$ cat src/rtl/cpu_debug_sequencer.sv
`timescale 1ns/1ps
// Debug command sequencer: turns HALT/RUN/STEP/SNAPSHOT commands into single-beat
// accesses on the core's CSR slave port and returns result words on a valid/ready stream.
module cpu_debug_sequencer #(
  parameter int unsigned POLL_GAP  = 4,
  parameter int unsigned MAX_POLLS = 1024
) (
  input  logic        i_clk,
  input  logic        i_reset,
  input  logic        i_cmd_valid,
  output logic        o_cmd_ready,
  input  logic [1:0]  i_cmd_op,
  input  logic [31:0] i_cmd_arg,
  output logic        o_rsp_valid,
  input  logic        i_rsp_ready,
  output logic [31:0] o_rsp_data,
  output logic        o_rsp_last,
  output logic        o_busy,
  output logic [6:0]  o_m_address,
  output logic        o_m_read,
  output logic        o_m_write,
  output logic [31:0] o_m_writedata,
  input  logic [31:0] i_m_readdata
);

  localparam logic [1:0] OP_HALT = 2'b00;
  localparam logic [1:0] OP_RUN  = 2'b01;
  localparam logic [1:0] OP_STEP = 2'b10;
  localparam logic [1:0] OP_SNAP = 2'b11;

  localparam logic [6:0] ADDR_CTRL  = 7'h08;
  localparam logic [6:0] ADDR_STEPS = 7'h0C;
  localparam logic [3:0] SNAP_LAST  = 4'd11;

  typedef enum logic [3:0] {
    ST_IDLE,
    ST_WR_A,
    ST_WR_B,
    ST_POLL_RD,
    ST_POLL_CAP,
    ST_POLL_WAIT,
    ST_SNAP_RD,
    ST_SNAP_CAP,
    ST_RSP
  } state_t;

  state_t      r_state;
  state_t      w_state_nxt;
  logic [1:0]  r_op;
  logic [31:0] r_arg;
  logic [31:0] r_polls;
  logic [31:0] r_gap;
  logic [3:0]  r_word;
  logic [31:0] r_rsp_data;
  logic        r_rsp_last;
  logic        w_rsp_load;
  logic [31:0] w_rsp_data_nxt;
  logic        w_rsp_last_nxt;
  logic        w_run;

  assign w_run = !i_reset;

  always_ff @(posedge i_clk) begin
    if (i_reset) begin
      r_state <= ST_IDLE;
    end else begin
      r_state <= w_state_nxt;
    end
  end

  always_comb begin
    w_state_nxt    = r_state;
    w_rsp_load     = 1'b0;
    w_rsp_data_nxt = '0;
    w_rsp_last_nxt = 1'b0;
    case (r_state)
      ST_IDLE: begin
        if (i_cmd_valid) begin
          case (i_cmd_op)
            OP_SNAP: w_state_nxt = ST_SNAP_RD;
            OP_STEP: begin
              if (i_cmd_arg == '0) begin
                w_state_nxt    = ST_RSP;
                w_rsp_load     = 1'b1;
                w_rsp_last_nxt = 1'b1;
              end else begin
                w_state_nxt = ST_WR_A;
              end
            end
            default: w_state_nxt = ST_WR_A;
          endcase
        end
      end
      ST_WR_A: begin
        if (r_op == OP_RUN) begin
          w_state_nxt    = ST_RSP;
          w_rsp_load     = 1'b1;
          w_rsp_last_nxt = 1'b1;
        end else begin
          w_state_nxt = ST_WR_B;
        end
      end
      ST_WR_B: begin
        if (r_op == OP_HALT) begin
          w_state_nxt    = ST_RSP;
          w_rsp_load     = 1'b1;
          w_rsp_last_nxt = 1'b1;
        end else begin
          w_state_nxt = ST_POLL_RD;
        end
      end
      ST_POLL_RD: w_state_nxt = ST_POLL_CAP;
      // r_polls already counts the read whose data is being sampled here
      ST_POLL_CAP: begin
        if (i_m_readdata == '0) begin
          w_state_nxt    = ST_RSP;
          w_rsp_load     = 1'b1;
          w_rsp_data_nxt = r_polls;
          w_rsp_last_nxt = 1'b1;
        end else if (r_polls >= MAX_POLLS) begin
          w_state_nxt    = ST_RSP;
          w_rsp_load     = 1'b1;
          w_rsp_data_nxt = 32'hFFFF_FFFF;
          w_rsp_last_nxt = 1'b1;
        end else begin
          w_state_nxt = ST_POLL_WAIT;
        end
      end
      ST_POLL_WAIT: begin
        if (r_gap == POLL_GAP - 1) begin
          w_state_nxt = ST_POLL_RD;
        end
      end
      ST_SNAP_RD: w_state_nxt = ST_SNAP_CAP;
      ST_SNAP_CAP: begin
        w_state_nxt    = ST_RSP;
        w_rsp_load     = 1'b1;
        w_rsp_data_nxt = i_m_readdata;
        w_rsp_last_nxt = (r_word == SNAP_LAST);
      end
      ST_RSP: begin
        if (i_rsp_ready) begin
          if (r_op == OP_SNAP && !r_rsp_last) begin
            w_state_nxt = ST_SNAP_RD;
          end else begin
            w_state_nxt = ST_IDLE;
          end
        end
      end
      default: w_state_nxt = ST_IDLE;
    endcase
  end

  always_ff @(posedge i_clk) begin
    if (i_reset) begin
      r_op       <= OP_HALT;
      r_arg      <= '0;
      r_polls    <= '0;
      r_gap      <= '0;
      r_word     <= '0;
      r_rsp_data <= '0;
      r_rsp_last <= 1'b0;
    end else begin
      if (r_state == ST_IDLE && i_cmd_valid) begin
        r_op    <= i_cmd_op;
        r_arg   <= i_cmd_arg;
        r_polls <= '0;
        r_word  <= '0;
      end
      if (r_state == ST_POLL_RD) begin
        r_polls <= r_polls + 32'd1;
      end
      if (r_state == ST_POLL_CAP) begin
        r_gap <= '0;
      end else if (r_state == ST_POLL_WAIT) begin
        r_gap <= r_gap + 32'd1;
      end
      // Only a non-final word advances the snapshot index
      if (r_state == ST_RSP && i_rsp_ready && !r_rsp_last) begin
        r_word <= r_word + 4'd1;
      end
      if (w_rsp_load) begin
        r_rsp_data <= w_rsp_data_nxt;
        r_rsp_last <= w_rsp_last_nxt;
      end
    end
  end

  // Outputs are forced low while reset is high so an aborted command emits nothing
  always_comb begin
    o_cmd_ready   = w_run && (r_state == ST_IDLE);
    o_busy        = w_run && (r_state != ST_IDLE);
    o_rsp_valid   = w_run && (r_state == ST_RSP);
    o_rsp_data    = '0;
    o_rsp_last    = 1'b0;
    o_m_read      = 1'b0;
    o_m_write     = 1'b0;
    o_m_address   = '0;
    o_m_writedata = '0;
    if (w_run) begin
      case (r_state)
        ST_WR_A: begin
          o_m_write     = 1'b1;
          o_m_address   = (r_op == OP_RUN) ? ADDR_CTRL : ADDR_STEPS;
          o_m_writedata = (r_op == OP_STEP) ? r_arg : 32'd0;
        end
        ST_WR_B: begin
          o_m_write     = 1'b1;
          o_m_address   = ADDR_CTRL;
          o_m_writedata = 32'd1;
        end
        ST_POLL_RD: begin
          o_m_read    = 1'b1;
          o_m_address = ADDR_STEPS;
        end
        ST_SNAP_RD: begin
          o_m_read    = 1'b1;
          o_m_address = {1'b0, r_word, 2'b00};
        end
        ST_RSP: begin
          o_rsp_data = r_rsp_data;
          o_rsp_last = r_rsp_last;
        end
        default: ;
      endcase
    end
  end

endmodule

$ cat config.mk
export PLATFORM = ihp-sg13g2
export DESIGN_NAME = cpu_debug_sequencer
export DESIGN_NICKNAME = d
export VERILOG_FILES = /design/src/rtl/cpu_debug_sequencer.sv
export SDC_FILE = /design/constraint.sdc
export NUM_CORES = 1
export LEC_CHECK = 0
export BUFFER_PORTS_ARGS = -buffer_cell sg13g2_buf_2
export CELL_PAD_IN_SITES_DETAIL_PLACEMENT = 0
export CELL_PAD_IN_SITES_GLOBAL_PLACEMENT = 1
export CORE_ASPECT_RATIO = 0.7
export CORE_MARGIN = 20
export CORE_UTILIZATION = 45
export DETAILED_ROUTE_END_ITERATION = 12
export PLACE_DENSITY = 0.83
export SYNTH_ARGS = -nofsm -noshare
export SYNTH_HDL_FRONTEND = slang
export SYNTH_SLANG_ARGS = --single-unit
$ cat constraint.sdc
create_clock -name i_clk -period 2.91 [get_ports i_clk]
set_clock_uncertainty 0.05 [all_clocks]
set_input_delay 0.582 -clock i_clk [delete_from_list [all_inputs] [get_ports i_clk]]
set_output_delay 0.582 -clock i_clk [all_outputs]
set_load 0.005 [all_outputs]
==> flow_metrics.py, run 1 <==
metrics = {
    "floorplanning": {
        "row_count": 39,
        "pin_count": 147,
        "dieHeight_um": 190,
        "core_um2": 31600,
        "initial_core_util_pct": 46.0,
        "dieWidth_um": 255,
        "die_area_um2": 48500,
        "taps": 0,
    },
    "run_status": {
        "violations": "fanout limit",
        "outcome": "complete, but fails checks",
    },
    "place": {
        "placed_cell_area_um2": 16600,
        "io_buffers": 143,
        "hpwlAfterDp_mm": 24.3,
        "routabilityCongestion": 0.567,
    },
    "worst_setup_path": {
        "cp-start-kind": "register",
        "rrSetupSlack_ns": 1.02,
        "crit_end": "o_m_writedata[31]",
        "r2r-start": "r_polls[10]$_SDFFE_PP0P_",
        "endpoint_kind": "primary output",
        "rr_endpoint": "r_rsp_data[11]$_SDFFE_PP0P_",
        "cp.arrival_ns": 1.91,
        "cp-startpoint": "r_state[0]$_SDFFE_PP0P_",
        "reg2reg_depth": 8,
        "required_ns": 2.28,
        "crit_path_max_fanout": 8,
        "path_class": "reg2out",
    },
    "synth": {
        "synth_top_area_cell": "dfrbpq_1",
        "yosysUniqueCellTypes": 39,
        "syn_inst": 986,
        "synth_area_per_cell_um2": 14.7,
        "synthFlopType": "dfrbpq_1",
        "synth_area_leaders": "dfrbpq_1, nand2_1, nor2_1, o21ai_1, a21oi_1",
        "synth.most_common_cell": "nand2_1",
        "ys_seq_elements": 139,
        "netlist_area_um2": 14500,
        "seq_area_frac_synth_pct": 46.9,
        "synth_common_cells": "nand2_1, dfrbpq_1, nor2_1",
        "synth_top_area_share_pct": 46.9,
        "yosysWarnings": 1,
    },
    "min_path": {
        "min_path_type": "reg2reg",
    },
    "cts": {
        "postCtsHoldBufs": 0,
        "cts_root_buf": "buf_8",
        "cts_tree": "built",
        "htree_levels": 5,
        "cts_sinks": 139,
        "cts_made_buffers": 49,
        "cts_resized": 0,
        "clkTransAtPathRegs_ns": 0.02,
        "worstSkewPairLatency_ns": 0.37,
        "cts_max_path_buffers": 3,
        "postCtsSetupBuffers": 0,
    },
    "route": {
        "top_layer_used": "Metal4",
        "route.metal3.wl_mm": 15.1,
        "ant_nets": 0,
        "routed-wl-metal4_um": 325,
        "routed_via_density": 5.34,
        "finalWirelength_mm": 30.4,
        "num_vias": 7051,
        "drt-metal2-wl_mm": 14.9,
        "drc": 0,
        "dr.pass1.iters": 4,
        "drt_iter0_markers": 259,
        "wire_per_inst_um": 23.0,
    },
    "pwr": {
        "power.share.sequential_pct": 48.2,
        "power_frac_clock_pct": 40.1,
        "p_sw_w": 0.00121,
        "p_leak_nw": 922,
        "switching_share_pct": 20.6,
        "combPwrFrac_pct": 11.7,
        "intPower_w": 0.00465,
        "power.density_nw_per_um2": 323,
        "irDropWorstVdd_uv": 12200,
        "total_power_w": 0.00586,
    },
    "global_routing": {
        "overflow": 0,
        "grt_pass1_vias": 7443,
        "grt_max_degree": 17,
        "grt_pass1_wl_mm": 46.8,
        "grt_antenna_before_repair": 0,
        "track_usage_pct": 8.25,
    },
    "sta": {
        "worst_slew_pin_slew_ns": 0.394,
        "fin_crit_sh_pct": 87.4,
        "finalHoldViolCount": 0,
        "setup_viol": 0,
        "rsz0062_at_grt": "false",
        "slew_headroom_pct": 84.3,
        "drv_fanout": 1,
        "drv_slew": 0,
        "fmax_mhz": 393,
        "timing.hold.ws_ns": 0.245,
        "fin_tns_setup_ns": 0,
        "min_period_ns": 2.54,
    },
    "flow_run": {
        "drv_cap": 0,
    },
    "finish": {
        "design_area_um2": 18100,
        "nets": 1382,
        "area_growth_pct": 24.9,
        "diodes": 0,
        "drive_gt1_share_pct": 15.4,
    },
}
registers in the layout, summed over array words and instances, names as in the netlist:
name	cells
r_arg	32
r_op	2
r_word	4
r_rsp_data	32
r_state	4
r_gap	32
r_polls	32
r_rsp_last	1
stage by stage:
step	cells	utilization, %	worst slack [ns]
CTS	1321	57.4	0.349
global route	1321	57.4	0.175
detailed placement	1261	52.5	0.520
floorplan	1126	-	0.955
finish	1321	57.4	0.365
global placement	1261	52.5	0.599
cell type report:
cell class | instances | area [um2]
clock buffers | 49 | 1500
clock inverters | 11 | 59.9
fillers | 1797 | 13400
inverters | 47 | 256
multi-input cells | 716 | 6640
flip-flops and latches | 139 | 6810
tie cells | 142 | 1030
repair buffers | 217 | 1830
worst min path at each step:
stage / from / end / slack [ns] / depth (start not counted)
finish: r_arg[19]$_SDFFE_PP0P_ / r_arg[19]$_SDFFE_PP0P_ / 0.24 / 2
detailed placement: r_arg[5]$_SDFFE_PP0P_ / r_arg[5]$_SDFFE_PP0P_ / 0.24 / 2
global placement: r_arg[27]$_SDFFE_PP0P_ / r_arg[27]$_SDFFE_PP0P_ / 0.24 / 2
global route: r_rsp_data[22]$_SDFFE_PP0P_ / r_rsp_data[22]$_SDFFE_PP0P_ / 0.26 / 2
CTS: r_arg[5]$_SDFFE_PP0P_ / r_arg[5]$_SDFFE_PP0P_ / 0.25 / 2
floorplan: r_arg[10]$_SDFFE_PP0P_ / r_arg[10]$_SDFFE_PP0P_ / 0.23 / 2
cells by family (layout without fill, tap and decap cells):
group | count (synthesis) | count (layout) | share of synthesized area (%)
compound gates | 138 | 138 | 8.86
mux | 12 | 12 | 1.50
flops | 139 | 139 | 46.9
other cells | 2 | 142 | 0.100
buf+inv | 129 | 324 | 7.28
simple gates | 521 | 521 | 30.9
xor+xnor | 45 | 45 | 4.50
metal layers:
metal | vias up | GRT usage, %
Metal1 | 3875 | -
Metal2 | 3105 | 18.1
Metal3 | 71 | 15.2
Metal4 | 0 | 0
Metal5 | - | 0
power by group through the flow:
| stage | Clock, W | Combinational [W] | Sequential (W) |
|---|---|---|---|
| 3_5_place_dp | 0 | 0.000678 | 0.00285 |
| 2_1_floorplan | 0 | 0.000520 | 0.00282 |
| 3_3_place_gp | 0 | 0.000673 | 0.00285 |
| 4_1_cts | 0.00237 | 0.000681 | 0.00283 |
| 5_1_grt | 0.00247 | 0.000765 | 0.00284 |
| 6_report | 0.00235 | 0.000682 | 0.00282 |
placed cells by master, fill, tap and decap left out, drive strengths merged:
master,count
and2,46
or2,9
and4,6
a221oi,3
nand2,154
xnor2,18
nor3,47
a21oi,55
nor2b,10
xor2,27
nand3,24
nand3b,5
nor2,116
or3,2
or4,3
tiehi,139
and3,3
buf,266
inv,58
o21ai,76
tielo,3
nand2b,45
nand4,17
a22oi,1
dfrbpq,139
mux2,12
nor4,34
a21o,3
critical path: stages, from the launching register on:
cell and delay [ns]:
dfrbpq_1 0.25, buf_1 0.21, nand2b_1 0.15, nor3_1 0.16
nor2b_1 0.33, buf_1 0.22, and2_1 0.13, buf_2 0.09
Power figures use the tool's default switching activity.
==> inputs of run 2 (changes only) <==
BUFFER_PORTS_ARGS = -buffer_cell sg13g2_buf_1   (was -buffer_cell sg13g2_buf_2)
CORE_UTILIZATION = 48   (was 45)
PLACE_DENSITY = 0.88   (was 0.83)
==> run 2 against run 1 <==
The run still ends with fanout limit unresolved. Via count is 0.94% lower. Fmax is 2.0% higher. Sequential power hardly changed. Combinational power is 3% lower. Count of clock-buffer cells in the layout stayed put. Critical path type unchanged. Largest power group unchanged.
==> flow_metrics.py, run 2 (synthesized netlist as in run 1, its figures left out) <==
metrics = {
    "global_routing": {
        "grt_max_degree": 17,
        "grt_pass1_wl_mm": 46.8,
        "track_usage_pct": 8.69,
        "grt_antenna_before_repair": 0,
        "grt_pass1_vias": 7447,
        "overflow": 0,
    },
    "worst_setup_path": {
        "cp_num_buf_inv": 3,
        "crit_path_max_fanout": 8,
        "required_ns": 2.28,
        "critical-path-top-delay-family": "simple AND/OR/NAND/NOR gates",
        "critPathSlowestCell": "nor2b_1",
        "cp-startpoint": "r_state[0]$_SDFFE_PP0P_",
        "cp-start-kind": "register",
        "crit_chain": "buf_1, nand2b_1, nor3_1, nor2b_1, buf_1, and2_1, buf_1",
        "rrSetupSlack_ns": 0.83,
        "reg2reg_depth": 10,
        "cpPeakStageDelay_ns": 0.34,
        "path_class": "reg2out",
        "rr_endpoint": "r_rsp_data[5]$_SDFFE_PP0P_",
        "endpoint_kind": "primary output",
        "r2r-start": "r_polls[10]$_SDFFE_PP0P_",
        "cpMostUsedCell": "buf_1",
        "cp.arrival_ns": 1.86,
    },
    "pwr": {
        "p_leak_nw": 775,
        "power_frac_clock_pct": 40.0,
        "combPwrFrac_pct": 11.4,
        "power.share.sequential_pct": 48.6,
        "power.density_nw_per_um2": 326,
        "switching_share_pct": 20.4,
        "p_sw_w": 0.00119,
        "irDropWorstVdd_uv": 6560,
        "intPower_w": 0.00463,
        "total_power_w": 0.00582,
    },
    "route": {
        "drt-metal2-wl_mm": 14.3,
        "route.metal3.wl_mm": 14.8,
        "dr.pass1.iters": 4,
        "num_vias": 6985,
        "routed-wl-metal4_um": 579,
        "ant_nets": 0,
        "drt_iter0_markers": 317,
        "top_layer_used": "Metal5",
        "routed_via_density": 5.29,
        "finalWirelength_mm": 29.6,
        "drc": 0,
        "wire_per_inst_um": 22.4,
    },
    "finish": {
        "diodes": 0,
        "drive_gt1_share_pct": 4.54,
        "area_growth_pct": 23.1,
        "fill_cells": 1588,
        "nets": 1382,
        "layout.cells.most_common_list": "buf_1, nand2_1, dfrbpq_1, tiehi, nor2_1",
        "final_common_cell": "buf_1",
        "utilization_pct": 61.6,
    },
    "cts": {
        "cts_resized": 0,
        "cts_tree": "built",
        "postCtsSetupBuffers": 0,
        "worstSkewPairLatency_ns": 0.37,
        "cts_made_buffers": 49,
        "clkTransAtPathRegs_ns": 0.02,
        "postCtsHoldBufs": 0,
        "cts_root_buf": "buf_8",
        "cts_sinks": 139,
        "cts_max_path_buffers": 3,
        "htree_levels": 5,
    },
    "run_status": {
        "violations": "fanout limit",
        "outcome": "complete, but fails checks",
    },
    "sta": {
        "finalHoldViolCount": 0,
        "drv_fanout": 1,
        "min_period_ns": 2.49,
        "fmax_mhz": 401,
        "drv_slew": 0,
        "setup_viol": 0,
        "worst_slew_pin_slew_ns": 0.381,
        "fin_crit_sh_pct": 85.7,
        "fin_tns_setup_ns": 0,
        "setup_ws_ns": 0.415,
        "slew_headroom_pct": 84.8,
        "rsz0062_at_grt": "false",
    },
    "place": {
        "hpwlAfterDp_mm": 23.8,
        "routabilityCongestion": 0.561,
        "post-place-ws_ns": 0.361,
        "io_buffers": 143,
    },
    "min_path": {
        "min_path_cells": 2,
        "min_path_type": "reg2reg",
        "min_to": "r_arg[2]$_SDFFE_PP0P_",
        "hp-start": "r_arg[2]$_SDFFE_PP0P_",
    },
    "floorplanning": {
        "dieHeight_um": 185,
        "pin_count": 147,
        "core_um2": 29000,
        "taps": 0,
        "initial_core_util_pct": 50.1,
        "dieWidth_um": 248,
        "die_area_um2": 46000,
        "row_count": 37,
    },
    "flow_run": {
        "drv_cap": 0,
    },
}
run 2: cell types whose count changed in the layout (fill, tap and decap cells not counted):
cell,delta
buf_1,+143
buf_2,-143
run 2: worst min-delay path, cell delays in order, from the launching register on:
cell and delay [ns]:
dfrbpq_1 0.17, nand2_1 0.03, a21oi_1 0.05
run 2: how the worst max path moves through the flow:
stage	depth (start not counted)	slack [ns]	endpoint
floorplan	7	0.95	o_m_writedata[10]
global placement	10	0.40	r_rsp_data[7]$_SDFFE_PP0P_
detailed placement	10	0.36	r_rsp_data[5]$_SDFFE_PP0P_
CTS	7	0.40	o_m_writedata[22]
global route	7	0.26	o_m_writedata[21]
finish	7	0.42	o_m_writedata[3]
run 2: power groups by stage:
stage	clock [W]	combinational [W]	sequential, W
global placement	0	0.000651	0.00284
finish	0.00233	0.000663	0.00283
global route	0.00245	0.000746	0.00284
CTS	0.00236	0.000660	0.00283
detailed placement	0	0.000656	0.00285
floorplan	0	0.000520	0.00282
run 2: area by class of cell:
class                           count  area (um2)  share of cell area [%]
Clock buffer                       49        1500                    8.42
Clock inverter                     11        59.9                   0.335
Inverter                           47         256                    1.43
Multi-Input combinational cell    716        6640                    37.1
Sequential cell                   139        6810                    38.1
Tie cell                          142        1030                    5.77
Timing Repair Buffer              217        1570                    8.81
run 2: routing by layer:
| layer | global-route usage [%] | vias to the layer above |
|---|---|---|
| Metal1 | - | 3872 |
| Metal2 | 19.5 | 2996 |
| Metal3 | 15.7 | 115 |
| Metal4 | 0 | 2 |
| Metal5 | 0 | - |
run 2: through the flow:
stage          area (um2)  cells  hold WS [ns]
2_1_floorplan       15500   1126         0.227
3_3_place_gp        16300   1261         0.235
3_5_place_dp        16300   1261         0.242
4_1_cts             17900   1321         0.249
5_1_grt             17900   1321         0.260
6_report            17900   1321         0.246
==> inputs of run 3 (changes only) <==
==> constraint.sdc (replaced) <==
create_clock -name i_clk -period 2.91 [get_ports i_clk]
set_clock_uncertainty 0.05 [all_clocks]
set_input_delay 0.291 -clock i_clk [delete_from_list [all_inputs] [get_ports i_clk]]
set_output_delay 0.291 -clock i_clk [all_outputs]
set_load 0.005 [all_outputs]
==> run 3 against run 2 <==
The flow still finishes with violations (fanout limit). Sequential share of layout area is essentially flat. Via count shrank 0.49%. First-iteration DRC count grew 31%. Cell area is essentially flat. Count of clock-buffer cells in the layout is the same. Critical path type unchanged.
==> flow_metrics.py, run 3 (synthesized netlist as in run 1, its figures left out) <==
metrics = {
    "cts": {
        "clkTransAtPathRegs_ns": 0.03,
        "cts_resized": 0,
        "postCtsSetupBuffers": 0,
        "postCtsHoldBufs": 0,
        "htree_levels": 5,
        "cts_root_buf": "buf_8",
        "cts_tree": "built",
        "worstSkewPairLatency_ns": 0.37,
        "cts_sinks": 139,
        "cts_max_path_buffers": 3,
        "cts_made_buffers": 49,
    },
    "sta": {
        "drv_slew": 0,
        "finalHoldViolCount": 0,
        "setup_viol": 0,
        "fmax_mhz": 422,
        "min_period_ns": 2.37,
        "timing.hold.ws_ns": 0.0548,
        "worst_slew_pin_slew_ns": 0.468,
        "rsz0062_at_grt": "false",
        "fin_crit_sh_pct": 81.5,
        "slew_headroom_pct": 81.3,
        "drv_fanout": 1,
        "fin_tns_setup_ns": 0,
    },
    "place": {
        "hpwlAfterDp_mm": 23.8,
        "io_buffers": 143,
        "dp.cells": 1259,
        "routabilityCongestion": 0.563,
    },
    "floorplanning": {
        "row_count": 37,
        "initial_core_util_pct": 50.1,
        "dieWidth_um": 248,
        "taps": 0,
        "core_um2": 29000,
        "dieHeight_um": 185,
        "die_area_um2": 46000,
        "pin_count": 147,
    },
    "min_path": {
        "min_path_type": "in2reg",
        "min_to": "r_arg[1]$_SDFFE_PP0P_",
        "min_path_cells": 3,
        "hp-start": "i_cmd_arg[1]",
    },
    "worst_setup_path": {
        "critPathSlowestCell": "nor2b_1",
        "path_class": "reg2out",
        "r2r-start": "r_polls[10]$_SDFFE_PP0P_",
        "rrSetupSlack_ns": 0.90,
        "required_ns": 2.57,
        "cp.arrival_ns": 2.03,
        "crit_chain": "buf_1, nand2b_1, nor3_1, nor2b_1, buf_1, buf_1, and2_1, buf_1",
        "cpPeakStageDelay_ns": 0.32,
        "cpMostUsedCell": "buf_1",
        "rr_endpoint": "r_rsp_data[22]$_SDFFE_PP0P_",
        "cp-start-kind": "register",
        "reg2reg_depth": 9,
        "critical-path-top-delay-family": "simple AND/OR/NAND/NOR gates",
        "crit_path_max_fanout": 8,
        "cp_num_buf_inv": 4,
        "endpoint_kind": "primary output",
    },
    "global_routing": {
        "overflow": 0,
        "grt_pass1_wl_mm": 46.5,
        "track_usage_pct": 8.59,
        "grt_antenna_before_repair": 0,
        "grt_pass1_vias": 7355,
        "grt_max_degree": 17,
    },
    "flow_run": {
        "drv_cap": 0,
    },
    "route": {
        "routed_via_density": 5.27,
        "finalWirelength_mm": 29.3,
        "wire_per_inst_um": 22.2,
        "num_vias": 6951,
        "ant_nets": 0,
        "drc": 0,
        "drt_iter0_markers": 414,
        "dr.pass1.iters": 4,
    },
    "pwr": {
        "switching_share_pct": 20.5,
        "irDropWorstVdd_uv": 4120,
        "p_sw_w": 0.00119,
        "power.share.sequential_pct": 48.5,
        "power.density_nw_per_um2": 326,
        "p_leak_nw": 780,
        "combPwrFrac_pct": 11.4,
        "intPower_w": 0.00463,
        "power_frac_clock_pct": 40.1,
    },
    "run_status": {
        "outcome": "complete, but fails checks",
        "violations": "fanout limit",
    },
    "finish": {
        "area_growth_pct": 23.0,
        "drive_gt1_share_pct": 4.62,
        "finalNonFillerCells": 1319,
        "nets": 1380,
        "diodes": 0,
        "final_common_cell": "buf_1",
        "layout.cells.most_common_list": "buf_1, nand2_1, dfrbpq_1, tiehi, nor2_1",
    },
}
## run 3: changes by cell type in the layout (fill, tap and decap cells not counted), sizes merged
cell,previous run,this run
buf,266,264
## run 3: worst register-to-register path, stage delays in order, from the launching register on
cell and delay (ns):
dfrbpq_1 0.22, nor4_1 0.22, nand4_1 0.16, nor4_1 0.23
a21o_1 0.27, nand2_1 0.08, a21o_1 0.21, buf_2 0.15
buf_1 0.16, o21ai_1 0.13
## run 3: routing by layer
layer | vias up | wire, um | track usage, %
Metal1 | 3865 | - | -
Metal2 | 3012 | 14400 | 19.5
Metal3 | 74 | 14600 | 15.3
Metal4 | 0 | 286 | 0
Metal5 | - | 0 | 0
## run 3: worst max-delay path by stage
stage                                        from                           to  slack (ns)  cells after the start
final                     r_state[0]$_SDFFE_PP0P_            o_m_writedata[25]        0.54                      8
after detailed placement            i_cmd_arg[20]   r_rsp_data[5]$_SDFFE_PP0P_        0.65                     10
after CTS                 r_state[0]$_SDFFE_PP0P_            o_m_writedata[20]        0.53                      8
after global placement              i_cmd_arg[20]  r_rsp_data[25]$_SDFFE_PP0P_        0.66                     10
after floorplan           r_state[1]$_SDFFE_PP0P_       r_gap[24]$_SDFFE_PP0P_        1.29                      9
after global routing      r_state[0]$_SDFFE_PP0P_            o_m_writedata[21]        0.35                      8
## run 3: metrics by stage
step | setup WS, ns | util (%) | total power [W] | cell area, um2
2_1_floorplan | 1.29 | - | 0.00334 | 15500
3_3_place_gp | 0.664 | 56.2 | 0.00349 | 16300
3_5_place_dp | 0.649 | 56.2 | 0.00350 | 16300
4_1_cts | 0.526 | 61.6 | 0.00585 | 17900
5_1_grt | 0.350 | 61.6 | 0.00604 | 17900
6_report | 0.539 | 61.6 | 0.00582 | 17900
## run 3: power by group through the flow
stage	Clock [W]	Combinational, W	Sequential (W)
2_1_floorplan	0	0.000520	0.00282
6_report	0.00233	0.000665	0.00283
3_3_place_gp	0	0.000651	0.00284
4_1_cts	0.00236	0.000660	0.00282
5_1_grt	0.00246	0.000748	0.00283
3_5_place_dp	0	0.000657	0.00285
## run 3: layout make-up
type	instances	area (um2)
clock buffers	49	1500
clock inverters	11	59.9
fillers	1546	11100
inverters	47	256
multi-input cells	716	6640
flip-flops and latches	139	6810
tie cells	142	1030
repair buffers	215	1560
